**config.mk**
```make
export PLATFORM = ihp-sg13g2
export DESIGN_NAME = nan_bist_ctrl
export DESIGN_NICKNAME = d
export VERILOG_FILES = /design/src/rtl/nan_bist_ctrl.sv
export SDC_FILE = /design/constraint.sdc
export NUM_CORES = 1
export LEC_CHECK = 0
export BUFFER_PORTS_ARGS = -buffer_cell sg13g2_buf_2
export CAP_MARGIN = 20
export CORE_MARGIN = 20
export CORE_UTILIZATION = 60
export CTS_CLUSTER_SIZE = 8
export DETAILED_ROUTE_END_ITERATION = 8
export PLACE_DENSITY_LB_ADDON = 0.3
export SYNTH_ARGS = -nofsm -noshare
export SYNTH_HDL_FRONTEND = slang
export SYNTH_SLANG_ARGS = --single-unit
```
**constraint.sdc**
```tcl
create_clock -name clk -period 3.85 [get_ports clk]
set_clock_uncertainty 0.1 [all_clocks]
set_input_delay 0.1925 -clock clk [delete_from_list [all_inputs] [get_ports clk]]
set_output_delay 0.1925 -clock clk [all_outputs]
set_load 0.02 [all_outputs]
```
**src/rtl/nan_bist_ctrl.sv**
```systemverilog
// BIST sequencer: LFSR stimulus into a registered datapath,
// compares each returned bit against a fixed value, reports pass/fail.
module nan_bist_ctrl #(
  parameter int unsigned NUM_PAT  = 64,
  parameter int unsigned LAT      = 3,
  parameter logic [7:0]  SEED     = 8'hA5,
  parameter logic        EXP_RESP = 1'b1,
  parameter int unsigned ERR_W    = 8
) (
  input  logic             clk,
  input  logic             rst,
  input  logic             start,
  input  logic             abort,
  input  logic             resp_in,
  output logic             stim_out,
  output logic             busy,
  output logic             done,
  output logic             pass,
  output logic [ERR_W-1:0] err_cnt
);

  typedef enum logic [1:0] {
    IDLE,
    RUN,
    DRAIN,
    DONE
  } state_t;

  state_t           state_q;
  logic [7:0]       lfsr_q;
  logic [15:0]      pat_q;
  logic [LAT-1:0]   vld_q;

  logic [7:0]       lfsr_d;
  logic [ERR_W-1:0] err_d;
  logic             last_pat;

  // Next LFSR value, saturating mismatch count, last-issue detect
  always_comb begin
    lfsr_d   = {lfsr_q[6:0],
                lfsr_q[7] ^ lfsr_q[5] ^ lfsr_q[4] ^ lfsr_q[3]};
    err_d    = err_cnt;
    if (vld_q[LAT-1] && (resp_in != EXP_RESP) && (err_cnt != '1))
      err_d = err_cnt + 1'b1;
    last_pat = (pat_q == 16'(NUM_PAT - 1));
  end

  // Sequencer FSM; the valid pipe tracks which edges carry a response
  always_ff @(posedge clk) begin
    if (rst) begin
      state_q  <= IDLE;
      lfsr_q   <= SEED;
      pat_q    <= '0;
      vld_q    <= '0;
      stim_out <= 1'b0;
      busy     <= 1'b0;
      done     <= 1'b0;
      pass     <= 1'b0;
      err_cnt  <= '0;
    end else begin
      unique case (state_q)
        IDLE, DONE: begin
          if (start) begin
            state_q <= RUN;
            busy    <= 1'b1;
            done    <= 1'b0;
            pass    <= 1'b0;
            err_cnt <= '0;
            pat_q   <= '0;
            lfsr_q  <= SEED;
            vld_q   <= '0;
          end
        end
        RUN: begin
          if (abort) begin
            state_q  <= IDLE;
            busy     <= 1'b0;
            stim_out <= 1'b0;
            vld_q    <= '0;
          end else begin
            stim_out <= lfsr_q[0];
            lfsr_q   <= lfsr_d;
            pat_q    <= pat_q + 16'd1;
            vld_q    <= LAT'({vld_q, 1'b1});
            err_cnt  <= err_d;
            if (last_pat)
              state_q <= DRAIN;
          end
        end
        DRAIN: begin
          if (abort) begin
            state_q  <= IDLE;
            busy     <= 1'b0;
            stim_out <= 1'b0;
            vld_q    <= '0;
          end else begin
            stim_out <= 1'b0;
            vld_q    <= LAT'({vld_q, 1'b0});
            err_cnt  <= err_d;
            if (vld_q == '0) begin
              state_q <= DONE;
              busy    <= 1'b0;
              done    <= 1'b1;
              pass    <= (err_d == '0);
            end
          end
        end
        default: state_q <= IDLE;
      endcase
    end
  end

endmodule

```
# Word level (Yosys, flattened, before mapping)
# Cells that the tools add are included.
# op_classes
add_sub_neg	2
multipliers	0
n_div	0
n_lt_le_gt_ge	0
eq_ne	13
shift	0
n_mux	34
bitwise_logic	4
n_reduce_logical	15
# ops
cell	n
$mux 8	5
$mux 16	2
$pmux 16 s2	1
$pmux 8 s2	2
$add 16x1->16 const B	1
$eq 16x6->1 const B	1
$ne 2x2->1 const B	6
$mux 1	10
$mux 2	5
$mux 3	3
$pmux 3 s3	1
$reduce_and 3->1	3
$add 8x1->8 const B	1
$logic_not 8->1	1
$ne 8x8->1 const B	1
$ne 3x3->1 const B	2
$pmux 1 s2	3
$pmux 2 s3	1
$reduce_bool 2->1	3
$eq 2x2->1 const B	2
$reduce_and 4->1	1
$reduce_or 2->1	2
$logic_not 3->1	1
$pmux 1 s3	1
other kinds (6)	9
# word_totals
ff_bits	41
latch_bits	0
ram_bits	0
romBits	0
inputBits	5
word_cells	77
n_memories	0

# Logic depth before layout (Yosys ltp)
# Gate-level depths: netlist of the first run.
# depth
ltp_word	8
ltp_mapped	8
ltp_nobuf	4

# Worst setup path before layout of the first run
# No wires, ideal clock.
# synth_path
kind	reg2reg
startpoint	register state_q[0]
endpoint	register err_cnt[7]
setup_ps	122
arrival_ps	986
setup_slack_ps	2642
path_stages_with_launch	7
synth_period_minus_slack_ps	1208
path_cell_list	dfrbpq_1 > buf_16 > xnor2_1 > buf_4 > mux2_2 > or4_1 > a21oi_2
# synth_via
elab_chain_len	4
word_cells_on_any_way	10
cone_classes	eq/ne (5); mux (1); reduce/logical (4)
# synth_rtl
item	line	source
start: declaration	29	state_t state_q;
start signal: assignment	51	state_q <= IDLE;
start signal: assignment	64	state_q <= RUN;
start signal: assignment	76	state_q <= IDLE;
$eq 2x2->1 (tied with other cells)	61	unique case (state_q)
$reduce_or 2->1, on equally long branches	--	
$ne 2x2->1 (no source line)	--	
$reduce_and 2->1 (no source line)	--	
end signal: assignment	85	err_cnt <= err_d;
end signal: assignment	99	err_cnt <= err_d;
end: declaration	19	output logic [ERR_W-1:0] err_cnt
# Several ways; a longest one is shown, not always the timed one.
# A chain may end at the register's enable or synchronous reset.

# Worst setup path after layout of the first run
# layout_path
startpoint	register state_q[0]
endpoint	register pat_q[9]
# layout_via
elab_chain_len	4
word_cells_on_any_way	9
cone_classes	eq/ne (4); mux (1); reduce/logical (4)
# layout_rtl
item	line	source
$eq 2x2->1 or $logic_not 2->1 (tied branches)	61	
$reduce_or 2->1	61	
$ne 2x2->1 (no source line) or $reduce_bool 2->1 (tied branches)	--	
$reduce_and 3->1 (no source line)	--	
end signal: assignment	83	pat_q <= pat_q + 16'd1;
end: declaration	31	logic [15:0] pat_q;
# Several ways; a longest one is shown, not always the timed one.

==> results.md, run 1 <==
* Cell chain of the critical path: xnor2_1 -> a22oi_1 -> buf_1 -> buf_1 -> buf_1 -> buf_1 -> nor3_1 -> mux2_1
* WP data arrival at about 1.9 ns
* Most frequent CP cell: buf_1
* Critical Path Fanout Max at 8
* Number of global-route vias before repair at slightly above 2,000
* Dpl cell area at 0.00466 mm^2
* Io pins at 17
* CTS buffer count at 9
* Startpoint Class: register
* Critical path type: register to register
* WP data required at between 3 and 4 ns
* Gpl congestion at 0.483
* Ys Warns at 1
* Post-Syn Area per Cell at ~16 um^2
* Routed length on Metal2 at between 3 and 4 mm
* Post-cts sizing count at 0
* Synth cell count leaders: dfrbpq_1, a21oi_1, nand3_1
* CTS tree: built
* TNS Setup at 0 ns
* Worst-Skew Late Latency at between 0.2 and 0.25 ns
* Share of cells above drive strength 1 at under 10%
* Post-CTS setup buffers at 0
* Max incr delay on CP at slightly above 0.3 ns
* # diodes at 0
* Metal4 Routed Length at 230 um
* Place WS at between 1.5 and 2 ns
* Synth cell types at 34
* Slew Limit Fails at 0
* Synth area leaders: dfrbpq_1, a21oi_1, nand3_1, nand2_1, o21ai_1
* Clk sink count at slightly above 40
* Core Region at about 0.0067 mm^2
* Slew HR at a little under nine tenths
* Worst VDD drop at approximately 2500 uV
* Leakage at around 140 nW
* Sequential area share after synthesis at 46.2%
* Final Hold Fails at 0
* I/O Buffers at 16
* Final setup violating endpoints at 0
* Max Cap Viol at 0
* Most frequent cell after synthesis: dfrbpq_1
* Starting Density at ~64%
* Yosys top cell area share at between 40 and 50%
* Die extent in x at about 130 um
* Initial antenna violation count at 0
* Status: finished, final reports clean
* Grt ovf at 0
* Drt wl/cell at about 21 um
* CP top delay family: buffers and inverters
* H-tree Lvls at 3
* WP buf/inv at 4
* Worst-Margin Slew at between 0.3 and 0.4 ns
* Drt pass-1 iters at 4
* Row Count at 21
* Area Growth Syn to Fin at 11.1%
* DR WL Metal3 at 3.13 mm
* Die area at around 0.016 mm^2
* Fmax at approximately 520 MHz
* Total track usage at roughly 6.4%
* Final WL at between 7 and 8 mm
* Worst Hold Margin at about 0.048 ns
* Critical Path End Type: register
* Max-fanout violation count at 0
* Final worst slack at a little under 2 ns
* Post-Syn Instances at around 270
* DR DRC count at 0
* Pwr/cell area at approximately 170 mW/mm^2
* Nets at approximately 340
* Reg clk slew, reported paths at roughly 0.04 ns
* Starting DRT DRC Count at 114
* Cell Area, Synth at 0.00435 mm^2
* Vias at about 2,100
* RSZ-0062 raised after global routing: false
* #FFs+latches synth at 41
* Post-layout minimum cycle time at 1.91 ns
* Post-synth top area cell: dfrbpq_1
* Fin crit share at between 40 and 50%
* Die Y-Extent at approximately 130 um
* Largest net degree at the start of global routing at 9
* Root Driver: buf_4
* Tapcells at 0
* Worst Hold Class: input pin to register
* Tot Pwr at a little over 0.0008 W
* Vias per cell at between 6 and 7
* Routed Antenna Nets at 0
* Slowest-stage cell, CP: xnor2_1
* Clock tree buffer depth at 2
* Synth Flop Type: dfrbpq_1
* Hold buffers post-CTS at 0
* Design area at around 0.0048 mm^2
* First-pass GRT wire length at 11.5 mm
* Hpwl dp at between 5 and 6 mm
report_power, final:
group	internal (W)	switching [W]	total (W)
Combinational	0.0000159	0.0000337	0.0000496
Sequential	0.000578	0.00000335	0.000581
Clock	0.0000913	0.0000984	0.000190
Total	0.000685	0.000135	0.000821
state kept, by name, summed over array words and instances, names as in the netlist:
signal	flops
stim_out	1
busy	1
pass	1
state_q	2
err_cnt	8
pat_q	16
done	1
lfsr_q	8
vld_q	3
stage by stage:
stage,utilization (%),instances
2_1_floorplan,-,307
3_3_place_gp,69.1,322
3_5_place_dp,69.1,322
4_1_cts,71.6,338
5_1_grt,71.6,338
6_report,71.6,338
worst reg2reg max path: stages (launching register included):
cell	delay (ns)
dfrbpq_1	0.21
xnor2_1	0.31
a22oi_1	0.27
buf_1	0.17
buf_1	0.15
buf_1	0.15
buf_1	0.12
nor3_1	0.13
mux2_1	0.18
cell type report:
type                    count  area, um^2
fillers                   318        1910
repair buffers             32         261
clock buffers               9         131
inverters                   9        50.8
clock inverters             7        38.1
tie cells                  41         298
multi-input cells         199        2040
flip-flops and latches     41        2010
metal layers:
layer   share of wire (%)  track usage, %  up-vias
Metal5                  0               0        -
Metal4                3.3               0        0
Metal3                 44            9.89       59
Metal2                 52            16.6      914
Metal1                  -               -     1093
final timing paths:
kind / from / end / slack (ns) / depth (start not counted)
min: rst / err_cnt[4] / 0.05 / 2
max reg2reg: state_q[0] / pat_q[9] / 1.94 / 8
max: state_q[0] / pat_q[9] / 1.94 / 8
min reg2reg: lfsr_q[1] / lfsr_q[1] / 0.20 / 2
kinds of logic after synthesis:
kind of cell,Yosys count,share of synthesized area (%)
compound gates,55,12.3
xor+xnor,4,1.34
buf+inv,26,6.59
flops,41,46.2
mux,7,2.96
other cells,1,0.167
simple gates,133,30.4
cells in the final DEF, fill, tap and decap left out:
master	n
and2_1	7
inv_1	15
nand3_1	27
nand2_1	20
nand4_1	9
mux2_2	1
or4_1	6
nand2b_1	6
nor4_1	11
buf_1	16
or3_1	10
nor3_1	6
nand3b_1	7
buf_4	9
xnor2_1	3
a22oi_1	3
inv_2	1
nor3_2	1
tiehi	41
dfrbpq_1	41
mux2_1	6
a221oi_1	1
a21oi_1	29
nor2b_1	4
nor2_1	11
a21o_1	4
nor2b_2	1
and3_1	4
a21oi_2	2
and4_1	3
buf_2	16
xor2_1	1
o21ai_1	16
Note: power is estimated with default switching activity, not from simulation.
==> run 2: changes to the inputs <==
- CORE_UTILIZATION: 60 -> 54
- clock period: 3.85 -> 1.6 ns (I/O delays scaled with it)
==> results.md, run 2 (same netlist as run 1, synthesis figures left out) <==
* Status: finished, final reports clean (unchanged)
* Worst VDD drop at 3830 uV (was 2480 uV)
* Grt ovf at 0 (unchanged)
* Max reg flops at 16 (unchanged)
* WP data arrival at 1.50 ns (was 1.93 ns)
* Fin crit share at 92.8% (was 49.7%)
* Final std cells w/o fill at 345 (was 338)
* Critical path type: register to register (unchanged)
* CTS tree: built (unchanged)
* H-tree Lvls at 3 (unchanged)
* Cells after DPL at 325 (was 322)
* Top Registers: pat_q (16), err_cnt (8), lfsr_q (8) (unchanged)
* Share of cells above drive strength 1 at 10.1% (was 9.17%)
* Commonest non-fill, non-tap cells in the layout: dfrbpq_1, tiehi, a21oi_1, nand3_1, nand2_1 (unchanged)
* Dpl cell area at 0.00471 mm^2 (was 0.00466 mm^2)
* Design area at 0.00494 mm^2 (was 0.00483 mm^2)
* Root Driver: buf_4 (unchanged)
* RSZ-0062 raised after global routing: false (unchanged)
* CTS buffer count at 9 (unchanged)
* Starting DRT DRC Count at 149 (was 114)
* DR DRC count at 0 (unchanged)
* Row Count at 23 (was 21)
* Clock tree buffer depth at 2 (unchanged)
* Max Cap Viol at 0 (unchanged)
* Slew Limit Fails at 0 (unchanged)
* # diodes at 0 (unchanged)
* Worst Hold Class: register to register (was input pin to register)
* Final setup violating endpoints at 0 (unchanged)
* Reg clk slew, reported paths at 0.05 ns (was 0.04 ns)
* Final WL at 7.45 mm (was 7.05 mm)
* Post-layout minimum cycle time at 1.48 ns (was 1.91 ns)
* Vias per cell at 6.11 (about the same)
* Nets at 345 (was 338)
* Worst-Skew Late Latency at 0.23 ns (about the same)
* Final Hold Fails at 0 (unchanged)
* TNS Setup at 0 ns (unchanged)
* Initial antenna violation count at 0 (unchanged)
* Worst Hold Margin at 0.201 ns (was 0.0476 ns)
* Leakage at 195 nW (was 139 nW)
* Drt wl/cell at 21.6 um (was 20.9 um)
* Biggest register: pat_q (unchanged)
* Startpoint Class: register (unchanged)
* Starting Density at 56.0% (was 64.5%)
* First-pass GRT wire length at 12.4 mm (was 11.5 mm)
* Final worst slack at 0.116 ns (was 1.94 ns)
* Slew HR at 85.7% (was 85.4%)
* Core Region at 0.00776 mm^2 (was 0.00674 mm^2)
* Hpwl dp at 5.53 mm (was 5.26 mm)
* Critical Path End Type: register (unchanged)
* Number of global-route vias before repair at 2,067 (was 2,012)
* Tapcells at 0 (unchanged)
* WP data required at 1.61 ns (was 3.86 ns)
* Worst R2R Setup Slack at 0.12 ns (was 1.94 ns)
* Post-CTS setup buffers at 0 (unchanged)
* Routed Antenna Nets at 0 (unchanged)
* Max-fanout violation count at 0 (unchanged)
* Largest net degree at the start of global routing at 9 (unchanged)
* Io pins at 17 (unchanged)
* Clk sink count at 41 (unchanged)
* Gpl congestion at 0.513 (was 0.483)
* Critical Path Fanout Max at 7 (was 8)
* Fmax at 674 MHz (was 523 MHz)
* Place WS at 0.140 ns (was 1.96 ns)
* Die Y-Extent at 130 um (was 125 um)
* Drt pass-1 iters at 4 (unchanged)
* I/O Buffers at 16 (unchanged)
* Die extent in x at 130 um (was 125 um)
* Worst-Margin Slew at 0.359 ns (was 0.365 ns)
* Area Growth Syn to Fin at 13.6% (was 11.1%)
* Total track usage at 6.34% (was 6.40%)
* Die area at 0.0168 mm^2 (was 0.0157 mm^2)
* Vias at 2,107 (was 2,066)
* Pwr/cell area at 403 mW/mm^2 (was 170 mW/mm^2)
run 2: worst paths after layout:
check	from	end	cells past startpoint
setup / recovery	state_q[0]	err_cnt[1]	6
hold / removal	lfsr_q[1]	lfsr_q[1]	2
setup reg to reg	state_q[0]	err_cnt[1]	6
hold reg to reg	lfsr_q[1]	lfsr_q[1]	2
run 2: metrics by stage:
step                      utilization (%)  total power [W]
after detailed placement             60.6          0.00154
final                                63.7          0.00199
after CTS                            63.7          0.00200
after global routing                 63.7          0.00206
after floorplan                         -          0.00151
after global placement               60.6          0.00154
run 2: power breakdown:
group,switching (W),total (W),internal [W]
Clock,0.000235,0.000455,0.000219
Combinational,0.0000837,0.000133,0.0000495
Sequential,0.00000944,0.00140,0.00139
Total,0.000329,0.00199,0.00166
run 2: layout make-up:
type,instances,area [um^2]
fill,414,2820
clock buffer,9,131
multi-input combinational,199,2040
sequential,41,2010
tie,41,298
clock inverter,7,38.1
inverter,9,50.8
timing repair buffer,39,370
run 2: critical path, cell delays in order, from the launching register on:
cell,delay [ns]
dfrbpq_1,0.25
xnor2_1,0.26
buf_2,0.20
a21o_1,0.21
buf_2,0.15
a21oi_1,0.05
mux2_1,0.14
run 2: metal layers:
layer | up-vias | share of wire (%) | routed length [um] | GRT usage [%]
Metal1 | 1108 | - | - | -
Metal2 | 947 | 55 | 4080 | 17.4
Metal3 | 52 | 41 | 3070 | 9.10
Metal4 | 0 | 3.9 | 294 | 0
Metal5 | - | 0 | 0 | 0
run 2: repair_timing:
action,4_1_cts,5_1_grt
endpoints found under the hold margin,5,0
hold buffers,4,0
gates resized for setup,0,0
